--- config.mk ---
export PLATFORM = ihp-sg13g2
export DESIGN_NAME = gpio_lite_initiator15
export DESIGN_NICKNAME = d
export VERILOG_FILES = /design/src/rtl/gpio_lite15_pkg.sv /design/src/rtl/gpio_lite_irq_arb15.sv /design/src/rtl/gpio_lite_initiator15.sv
export SDC_FILE = /design/constraint.sdc
export NUM_CORES = 1
export LEC_CHECK = 0
export BUFFER_PORTS_ARGS = -buffer_cell sg13g2_buf_2
export CORE_UTILIZATION = 44
export DETAILED_ROUTE_END_ITERATION = 7
export PLACE_DENSITY = 0.89
export SLEW_MARGIN = 20
export SYNTH_ARGS = -nofsm -noshare
export SYNTH_HDL_FRONTEND = slang
export SYNTH_SLANG_ARGS = --single-unit
--- constraint.sdc ---
create_clock -name pclk15 -period 0.9 [get_ports pclk15]
set_input_delay 0.045 -clock pclk15 [delete_from_list [all_inputs] [get_ports pclk15]]
set_output_delay 0.045 -clock pclk15 [all_outputs]
set_load 0.01 [all_outputs]
--- src/rtl/gpio_lite15_pkg.sv ---
// Shared constants, FSM state type and bus payloads for the GPIO lite subunit
// and its register-access initiator.
package gpio_lite15_pkg;

    localparam int unsigned GPIO_WIDTH  = 16;
    localparam int unsigned GPIO_ADDR_W = 6;

    localparam logic [GPIO_ADDR_W-1:0] GPIO_DIR_ADDR        = 6'h04;
    localparam logic [GPIO_ADDR_W-1:0] GPIO_OE_ADDR         = 6'h08;
    localparam logic [GPIO_ADDR_W-1:0] GPIO_OUT_ADDR        = 6'h0C;
    localparam logic [GPIO_ADDR_W-1:0] GPIO_IN_ADDR         = 6'h10;
    localparam logic [GPIO_ADDR_W-1:0] GPIO_INT_STATUS_ADDR = 6'h20;

    typedef enum logic [1:0] {
        IDLE    = 2'd0,
        ACCESS  = 2'd1,
        CAPTURE = 2'd2,
        RESP    = 2'd3
    } gpio_state_e;

    // Subunit-side register bus, valid for the single ACCESS cycle
    typedef struct packed {
        logic                   read;
        logic                   write;
        logic [GPIO_ADDR_W-1:0] addr;
        logic [GPIO_WIDTH-1:0]  wdata;
    } gpio_bus_t;

    typedef struct packed {
        logic                  irq;
        logic [GPIO_WIDTH-1:0] rdata;
    } gpio_rsp_t;

endpackage

--- src/rtl/gpio_lite_irq_arb15.sv ---
// Two-requester round-robin grant (command vs interrupt service) with a
// last-grant flop; out of reset the interrupt requester wins a tie.
module gpio_lite_irq_arb15
    import gpio_lite15_pkg::*;
(
    input  logic pclk15,
    input  logic n_reset15,
    input  logic req_cmd_i,
    input  logic req_irq_i,
    input  logic take_i,
    output logic gnt_cmd_o,
    output logic gnt_irq_o
);

    logic last_irq_q;
    logic last_irq_d;

    always_comb begin
        gnt_irq_o  = req_irq_i & (~req_cmd_i | ~last_irq_q);
        gnt_cmd_o  = req_cmd_i & ~gnt_irq_o;
        last_irq_d = last_irq_q;
        // Only a grant that is actually consumed moves the fairness pointer
        if (take_i && (gnt_irq_o || gnt_cmd_o)) begin
            last_irq_d = gnt_irq_o;
        end
    end

    always_ff @(posedge pclk15 or negedge n_reset15) begin
        if (!n_reset15) begin
            last_irq_q <= 1'b0;
        end else begin
            last_irq_q <= last_irq_d;
        end
    end

endmodule

--- src/rtl/gpio_lite_initiator15.sv ---
// Register-access initiator for one GPIO lite subunit: one command, one bus
// cycle, one response. Define GPIO_LITE_INITIATOR15_IRQ_AUTO_EN for irq auto-service.
module gpio_lite_initiator15
    import gpio_lite15_pkg::*;
(
    input  logic                   pclk15,
    input  logic                   n_reset15,
    input  logic                   cmd_valid,
    output logic                   cmd_ready,
    input  logic                   cmd_write,
    input  logic [GPIO_ADDR_W-1:0] cmd_addr,
    input  logic [GPIO_WIDTH-1:0]  cmd_wdata,
    output logic                   rsp_valid,
    input  logic                   rsp_ready,
    output logic [GPIO_WIDTH-1:0]  rsp_rdata,
    output logic                   rsp_irq,
    output logic                   read,
    output logic                   write,
    output logic [GPIO_ADDR_W-1:0] addr,
    output logic [GPIO_WIDTH-1:0]  wdata,
    input  logic [GPIO_WIDTH-1:0]  bus_rdata,
    input  logic [GPIO_WIDTH-1:0]  irq
);

    gpio_state_e state_q, state_d;
    gpio_bus_t   bus_q, bus_d;
    gpio_rsp_t   rsp_q, rsp_d;
    logic        rsp_valid_q, rsp_valid_d;
    logic        txn_write_q, txn_write_d;
    logic        txn_irq_q, txn_irq_d;

    logic        gnt_irq;
    logic        cmd_go;

`ifdef GPIO_LITE_INITIATOR15_IRQ_AUTO_EN
    logic gnt_cmd;

    gpio_lite_irq_arb15 u_irq_arb (
        .pclk15    (pclk15),
        .n_reset15 (n_reset15),
        .req_cmd_i (cmd_valid),
        .req_irq_i (|irq),
        .take_i    (state_q == IDLE),
        .gnt_cmd_o (gnt_cmd),
        .gnt_irq_o (gnt_irq)
    );

    assign cmd_go = gnt_cmd;
`else
    logic unused_irq;

    assign unused_irq = ^irq;
    assign gnt_irq    = 1'b0;
    assign cmd_go     = cmd_valid;
`endif

    assign cmd_ready = (state_q == IDLE) & ~gnt_irq;

    // Next-state, bus and response decode
    always_comb begin
        state_d     = state_q;
        bus_d       = '0;
        rsp_d       = '0;
        rsp_valid_d = 1'b0;
        txn_write_d = txn_write_q;
        txn_irq_d   = txn_irq_q;

        case (state_q)
            IDLE: begin
                if (gnt_irq) begin
                    state_d     = ACCESS;
                    bus_d.read  = 1'b1;
                    bus_d.addr  = GPIO_INT_STATUS_ADDR;
                    txn_write_d = 1'b0;
                    txn_irq_d   = 1'b1;
                end else if (cmd_go) begin
                    state_d     = ACCESS;
                    bus_d.read  = ~cmd_write;
                    bus_d.write = cmd_write;
                    bus_d.addr  = cmd_addr;
                    bus_d.wdata = cmd_wdata;
                    txn_write_d = cmd_write;
                    txn_irq_d   = 1'b0;
                end
            end

            ACCESS: begin
                if (txn_write_q) begin
                    state_d     = RESP;
                    rsp_valid_d = 1'b1;
                end else begin
                    state_d = CAPTURE;
                end
            end

            // Subunit read data is registered, so it is valid one cycle after ACCESS
            CAPTURE: begin
                state_d     = RESP;
                rsp_valid_d = 1'b1;
                rsp_d.rdata = bus_rdata;
                rsp_d.irq   = txn_irq_q;
            end

            RESP: begin
                if (rsp_ready) begin
                    state_d = IDLE;
                end else begin
                    rsp_valid_d = 1'b1;
                    rsp_d       = rsp_q;
                end
            end

            default: begin
                state_d = IDLE;
            end
        endcase
    end

    always_ff @(posedge pclk15 or negedge n_reset15) begin
        if (!n_reset15) begin
            state_q     <= IDLE;
            bus_q       <= '0;
            rsp_q       <= '0;
            rsp_valid_q <= 1'b0;
            txn_write_q <= 1'b0;
            txn_irq_q   <= 1'b0;
        end else begin
            state_q     <= state_d;
            bus_q       <= bus_d;
            rsp_q       <= rsp_d;
            rsp_valid_q <= rsp_valid_d;
            txn_write_q <= txn_write_d;
            txn_irq_q   <= txn_irq_d;
        end
    end

    assign read      = bus_q.read;
    assign write     = bus_q.write;
    assign addr      = bus_q.addr;
    assign wdata     = bus_q.wdata;
    assign rsp_valid = rsp_valid_q;
    assign rsp_rdata = rsp_q.rdata;
    assign rsp_irq   = rsp_q.irq;

endmodule

==> results by group, run 1 <==
Run status
  • Outcome: finished clean

Layout
  • Most frequent cells in the layout: 91 x buf_2, 44 x dfrbpq_1, 24 x and2_1, 23 x dlygate4sd3_1, 19 x nor2_1
  • Layout Cells excl Fill: 256
  • Total Nets Final: 313
  • Proportion of layout cells with a drive suffix above 1: 41.4%
  • Commonest non-fill, non-tap cell in the layout: buf_2
  • Layout area overhead: 47.3%
  • Inserted Diodes: 0

Synth
  • Synth Net Count: 180
  • Syn Inst Count: 121
  • Synth cell types: 15
  • Dominant cells by area after synthesis: dfrbpq_1 74%, and2_1 7.8%, a22oi_1 6.0%
  • Mapped Area: 2910 um^2
  • Flops & latches, synth: 44
  • Synthesis Warnings: 1
  • Avg Inst Size Synth: 24.1 um^2
  • Post-synth top area cell: dfrbpq_1
  • Sequential area share after synthesis: 74.0%
  • Top cell type's share of synthesized area: 74.0%

Drt
  • Metal4 WL post-DR: 152 um
  • Initial DRC Count: 56
  • Top sig layer: Metal4
  • Total Wirelength: 7260 um
  • DRT Pass-1 Iters: 4
  • Drc violations: 0
  • Routed vias/inst: 5.21
  • Drt wl/cell: 28.3 um
  • DRT Metal2 WL: 4340 um
  • Via count: 1,335
  • WL Metal3: 2760 um
  • Antenna Nets Post-Route: 0

Hold path
  • Hold Path Sink: rsp_rdata[14]
  • HP Start: bus_rdata[14]
  • Hold Path Depth: 3
  • Worst hold path class: in -> reg

Die
  • Core box area: 6400 um^2
  • Die Width: 116 um
  • Ports: 102
  • Initial core utilization: 45.5%
  • Die ar.: 13,500 um^2
  • Die Y: 116 um
  • Tap Cells: 0
  • # rows: 21

Setup path
  • Worst R2R End: wdata[3]
  • Slowest-stage cell, CP: dfrbpq_1
  • Worst Setup Start Kind: register
  • Crit path kind: reg -> reg
  • WP data arrival: 0.90 ns
  • Flop2flop setup slack: 0.10 ns
  • Crit Path Max Fanout: 7
  • Critical path's largest stage delay: 0.21 ns
  • Worst r2r path cells: 4
  • CP endpoint kind: register
  • R2R Path Start: state_q[1]
  • Crit path launch: state_q[1]
  • Crit-path cells: nor2_2, and2_2, buf_2, and2_1
  • CP Data Required Time: 1.00 ns

STA
  • Fin worst setup slack: 0.105 ns
  • Clock period minus worst slack: 0.795 ns
  • RSZ-0062 raised after global routing: no
  • Relative slew slack: 93.4%
  • Slew Viols, Final: 0
  • FMAX: 1260 MHz
  • Setup TNS Final: 0 ns
  • Setup violations, final: 0
  • Max-fanout violation count: 0
  • Final Cycle Share: 88.3%
  • Actual slew at the worst max-slew pin: 0.166 ns
  • Clock skew: 0.00391 ns
  • Final hold vios: 0

Power
  • P_leak: 0.173 uW
  • Worst vdd ir: 6.03 mV
  • Cell Pwr Density: 1230 nW/um^2

Clocking
  • Clock Path Buffers: 2
  • CTS Buf Count: 9
  • CTS tree: built
  • Worst-path clk slew: 0.04 ns
  • Worst-skew pair later-pin latency: 0.22 ns
  • CTS sink cnt: 44
  • Clk root buf: buf_4
  • H-tree level count: 3

Place
  • DP HPWL: 5170 um
  • PortBufs: 84
  • DP Worst Slack: 0.0606 ns
  • RD Place Congestion: 0.582
  • Placed insts: 219

Global routing
  • Largest net degree at the start of global routing: 9
  • GRT Resource Usage Total: 7.44%
  • Initial antenna violation count: 0
  • First-pass GRT wire length: 10,600 um
  • Vias in the first global route: 1,386
  • Grt ovf: 0

Flow run
  • Maxcap violations: 0
==> timing repair <==
| action | CTS | global route |
|---|---|---|
| hold buffers | 23 | 0 |
| endpoints found under the setup margin | 0 | 17 |
| gates resized for setup | 0 | 2 |
| hold endpoints to repair | 24 | 0 |
| setup buffers | 0 | 1 |
==> synth_stat cells <==
| cell | count |
|---|---|
| dfrbpq_1 | 44 |
| inv_1 | 2 |
| mux2_1 | 1 |
| and2_1 | 25 |
| nor2b_2 | 1 |
| nor2b_1 | 1 |
| nor2_2 | 1 |
| buf_1 | 2 |
| a22oi_1 | 16 |
| a21oi_1 | 2 |
| buf_2 | 1 |
| and3_1 | 1 |
| tielo | 1 |
| buf_8 | 4 |
| nor2_1 | 19 |
==> flip-flops by register name, indices dropped and copies added (netlist names) <==
register     flops
write            1
state_q          2
addr             6
rsp_valid        1
read             1
txn_write_q      1
wdata           16
rsp_rdata       16
==> kinds of logic (layout without fill, tap and decap cells) <==
logic type,Yosys count,in the layout,share of synthesized area [%]
other cells,1,1,0.249
simple gates,48,48,14.1
mux,1,1,0.623
compound gates,18,18,6.58
buf+inv,9,144,4.42
flops,44,44,74.0
==> critical path: cells and delay by family (launching register included) <==
kind                   cells  cell delay (ns)
buffers and inverters      1             0.12
flip-flops                 1             0.21
AND/OR/NAND/NOR            3             0.35
==> how the worst max path moves through the flow <==
| stage | endpoint | cells after the start |
|---|---|---|
| after floorplan | txn_write_q | 4 |
| after global placement | read | 4 |
| after detailed placement | addr[4] | 4 |
| after CTS | read | 4 |
| after global routing | rsp_rdata[10] | 4 |
| final | wdata[3] | 4 |
==> through the flow <==
| step | power [uW] | instance area [um^2] | utilization [%] | hold WS (ns) |
|---|---|---|---|---|
| final | 5270 | 4290 | 67.0 | 0.0305 |
| after detailed placement | 4440 | 3750 | 58.6 | 0.174 |
| after global routing | 5480 | 4290 | 67.0 | 0.00910 |
| after floorplan | 3910 | 2910 | - | 0.0978 |
| after CTS | 5270 | 4280 | 66.8 | 0.0108 |
| after global placement | 4390 | 3750 | 58.6 | 0.172 |
==> per-layer routing <==
layer | track usage, % | up-vias
Metal2 | 21.7 | 606
Metal1 | - | 706
Metal5 | 0 | -
Metal3 | 9.67 | 23
Metal4 | 0 | 0
==> final cells by class <==
type	instances	area, um^2
timing repair buffer	129	1340
fill	278	2110
clock buffer	9	131
clock inverter	4	21.8
sequential	44	2160
inverter	2	10.9
multi-input combinational	67	622
tie	1	7.26
==> power by group <==
group,internal (uW),total [uW],switching (uW)
Combinational,544,1110,561
Clock,380,790,409
Sequential,3230,3370,139
Total,4160,5270,1110
Power figures use the tool's default switching activity.
==> run 2, diff against run 1 <==
Settings changed: CORE_ASPECT_RATIO from default to 0.6, PLACE_DENSITY 0.89 to 0.87.
==> results by group, run 2 (synthesized netlist as in run 1, its figures left out) <==
Place
  • Dpl cell area: 3730 um^2 (was 3750 um^2)
  • DP HPWL: 4880 um (was 5170 um)
  • RD Place Congestion: 0.504 (was 0.582)
  • PortBufs: 84 (unchanged)

Drt
  • Total Wirelength: 6580 um (was 7260 um)
  • Initial DRC Count: 63 (was 56)
  • Top sig layer: Metal4 (unchanged)
  • DRT Metal2 WL: 3820 um (was 4340 um)
  • DRT Pass-1 Iters: 4 (unchanged)
  • Metal4 WL post-DR: 108 um (was 152 um)
  • Antenna Nets Post-Route: 0 (unchanged)
  • WL Metal3: 2650 um (was 2760 um)
  • Via count: 1,268 (was 1,335)
  • Drc violations: 0 (unchanged)
  • Routed vias/inst: 4.90 (was 5.21)
  • Drt wl/cell: 25.4 um (was 28.3 um)

Global routing
  • Initial antenna violation count: 0 (unchanged)
  • Grt ovf: 0 (unchanged)
  • GRT Resource Usage Total: 6.73% (was 7.44%)
  • First-pass GRT wire length: 9810 um (was 10,600 um)
  • Largest net degree at the start of global routing: 9 (unchanged)
  • Vias in the first global route: 1,355 (was 1,386)

Power
  • Cell Pwr Density: 1210 nW/um^2 (was 1230 nW/um^2)
  • P_leak: 0.163 uW (was 0.173 uW)
  • Power, Total: 5280 uW (was 5270 uW)
  • Worst vdd ir: 14.2 mV (was 6.03 mV)

STA
  • FMAX: 1250 MHz (was 1260 MHz)
  • Clock skew: 0.00504 ns (was 0.00391 ns)
  • Actual slew at the worst max-slew pin: 0.215 ns (was 0.166 ns)
  • Final Cycle Share: 89.1% (was 88.3%)
  • Relative slew slack: 91.4% (was 93.4%)
  • Slew Viols, Final: 0 (unchanged)
  • Max-fanout violation count: 0 (unchanged)
  • Setup violations, final: 0 (unchanged)
  • Clock period minus worst slack: 0.802 ns (was 0.795 ns)
  • Final hold vios: 0 (unchanged)
  • Setup TNS Final: 0 ns (unchanged)
  • RSZ-0062 raised after global routing: no (unchanged)

Setup path
  • Worst R2R End: wdata[11] (was wdata[3])
  • Worst Setup Start Kind: register (unchanged)
  • Crit-path cells: nor2_2, and2_2, buf_2, and2_1 (unchanged)
  • WP data arrival: 0.92 ns (was 0.90 ns)
  • Crit path kind: reg -> reg (unchanged)
  • R2R Path Start: state_q[0] (was state_q[1])
  • Slowest-stage cell, CP: dfrbpq_1 (unchanged)
  • Critical path's largest stage delay: 0.21 ns (about the same)
  • Crit Path Max Fanout: 8 (was 7)
  • CP Data Required Time: 1.01 ns (was 1.00 ns)
  • CP endpoint kind: register (unchanged)
  • Flop2flop setup slack: 0.1 ns (was 0.10 ns)
  • Worst r2r path cells: 4 (unchanged)

Clocking
  • CTS tree: built (unchanged)
  • Clock Path Buffers: 2 (unchanged)
  • CTS Buf Count: 9 (unchanged)
  • Worst-path clk slew: 0.04 ns (about the same)
  • Worst-skew pair later-pin latency: 0.23 ns (was 0.22 ns)
  • CTS sink cnt: 44 (unchanged)
  • Clk root buf: buf_4 (unchanged)
  • H-tree level count: 3 (unchanged)

Flow run
  • Maxcap violations: 0 (unchanged)

Die
  • Tap Cells: 0 (unchanged)
  • # rows: 16 (was 21)
  • Initial core utilization: 46.0% (was 45.5%)
  • Die Width: 140 um (was 116 um)
  • Ports: 102 (unchanged)
  • Core box area: 6330 um^2 (was 6400 um^2)
  • Die ar.: 13,700 um^2 (was 13,500 um^2)
  • Die Y: 98.0 um (was 116 um)

Hold path
  • Worst hold path class: in -> reg (unchanged)
  • Hold Path Sink: rsp_rdata[14] (unchanged)
  • Hold Path Depth: 3 (unchanged)
  • HP Start: bus_rdata[14] (unchanged)

Layout
  • Post-layout util: 68.9% (was 67.0%)
  • Total Nets Final: 316 (was 313)
  • Commonest non-fill, non-tap cell in the layout: buf_2 (unchanged)
  • Final Cell Area: 4360 um^2 (was 4290 um^2)
  • Layout area overhead: 49.8% (was 47.3%)
  • Inserted Diodes: 0 (unchanged)
  • Proportion of layout cells with a drive suffix above 1: 40.2% (was 41.4%)
  • Most frequent cells in the layout: 89 x buf_2, 44 x dfrbpq_1, 28 x dlygate4sd3_1, 24 x and2_1, 19 x nor2_1 (was 91 x buf_2, 44 x dfrbpq_1, 24 x and2_1, 23 x dlygate4sd3_1, 19 x nor2_1)

Run status
  • Outcome: finished clean (unchanged)
## run 2: changes by cell type in the layout (fill, tap and decap cells not counted), sizes merged
cell / previous run / this run
dlygate4sd3: 23 / 28
buf: 115 / 113
## run 2: final cells by class
cell class / count / area (um^2)
flip-flops and latches: 44 / 2160
fillers: 271 / 1970
repair buffers: 132 / 1410
multi-input cells: 67 / 622
clock buffers: 9 / 131
clock inverters: 4 / 21.8
inverters: 2 / 10.9
tie cells: 1 / 7.26
## run 2: timing repair
action                                  in CTS  in global routing
hold endpoints to repair                    24                  5
setup buffers                                0                  2
gates cloned                                 0                  0
gates resized for setup                      1                  2
endpoints found under the setup margin       8                 19
hold buffers                                23                  5
## run 2: power breakdown
part / total, uW / switching [uW] / internal (uW)
Sequential: 3360 / 125 / 3230
Combinational: 1120 / 560 / 562
Clock: 800 / 419 / 380
## run 2: how the worst max path moves through the flow
stage / cells after the start / slack, ns / from / to
6_report: 4 / 0.1 / state_q[0] / wdata[11]
5_1_grt: 4 / 0.006 / state_q[0] / rsp_rdata[5]
4_1_cts: 4 / 0.02 / state_q[0] / addr[5]
3_5_place_dp: 4 / 0.003 / state_q[0] / wdata[3]
3_3_place_gp: 4 / 0.03 / state_q[0] / wdata[1]
2_1_floorplan: 4 / 0.16 / state_q[1] / txn_write_q
## run 2: routing by layer
metal | track usage, % | vias up
Metal1 | - | 709
Metal2 | 18.2 | 546
Metal3 | 9.87 | 13
Metal4 | 0 | 0
Metal5 | 0 | -
## run 2: stage by stage
step	std cells	hold WS [ns]	setup slack, ns
floorplan	121	0.0978	0.155
global placement	216	0.173	0.0254
detailed placement	216	0.177	0.00314
CTS	252	0.00309	0.0217
global route	259	0.00181	0.00610
finish	259	0.0183	0.0977
## run 2: worst max-delay path: cells and delay by family (launching register included)
kind                   cells  cell delay (ns)
buffers and inverters      1             0.13
flip-flops                 1             0.21
AND/OR/NAND/NOR            3             0.34
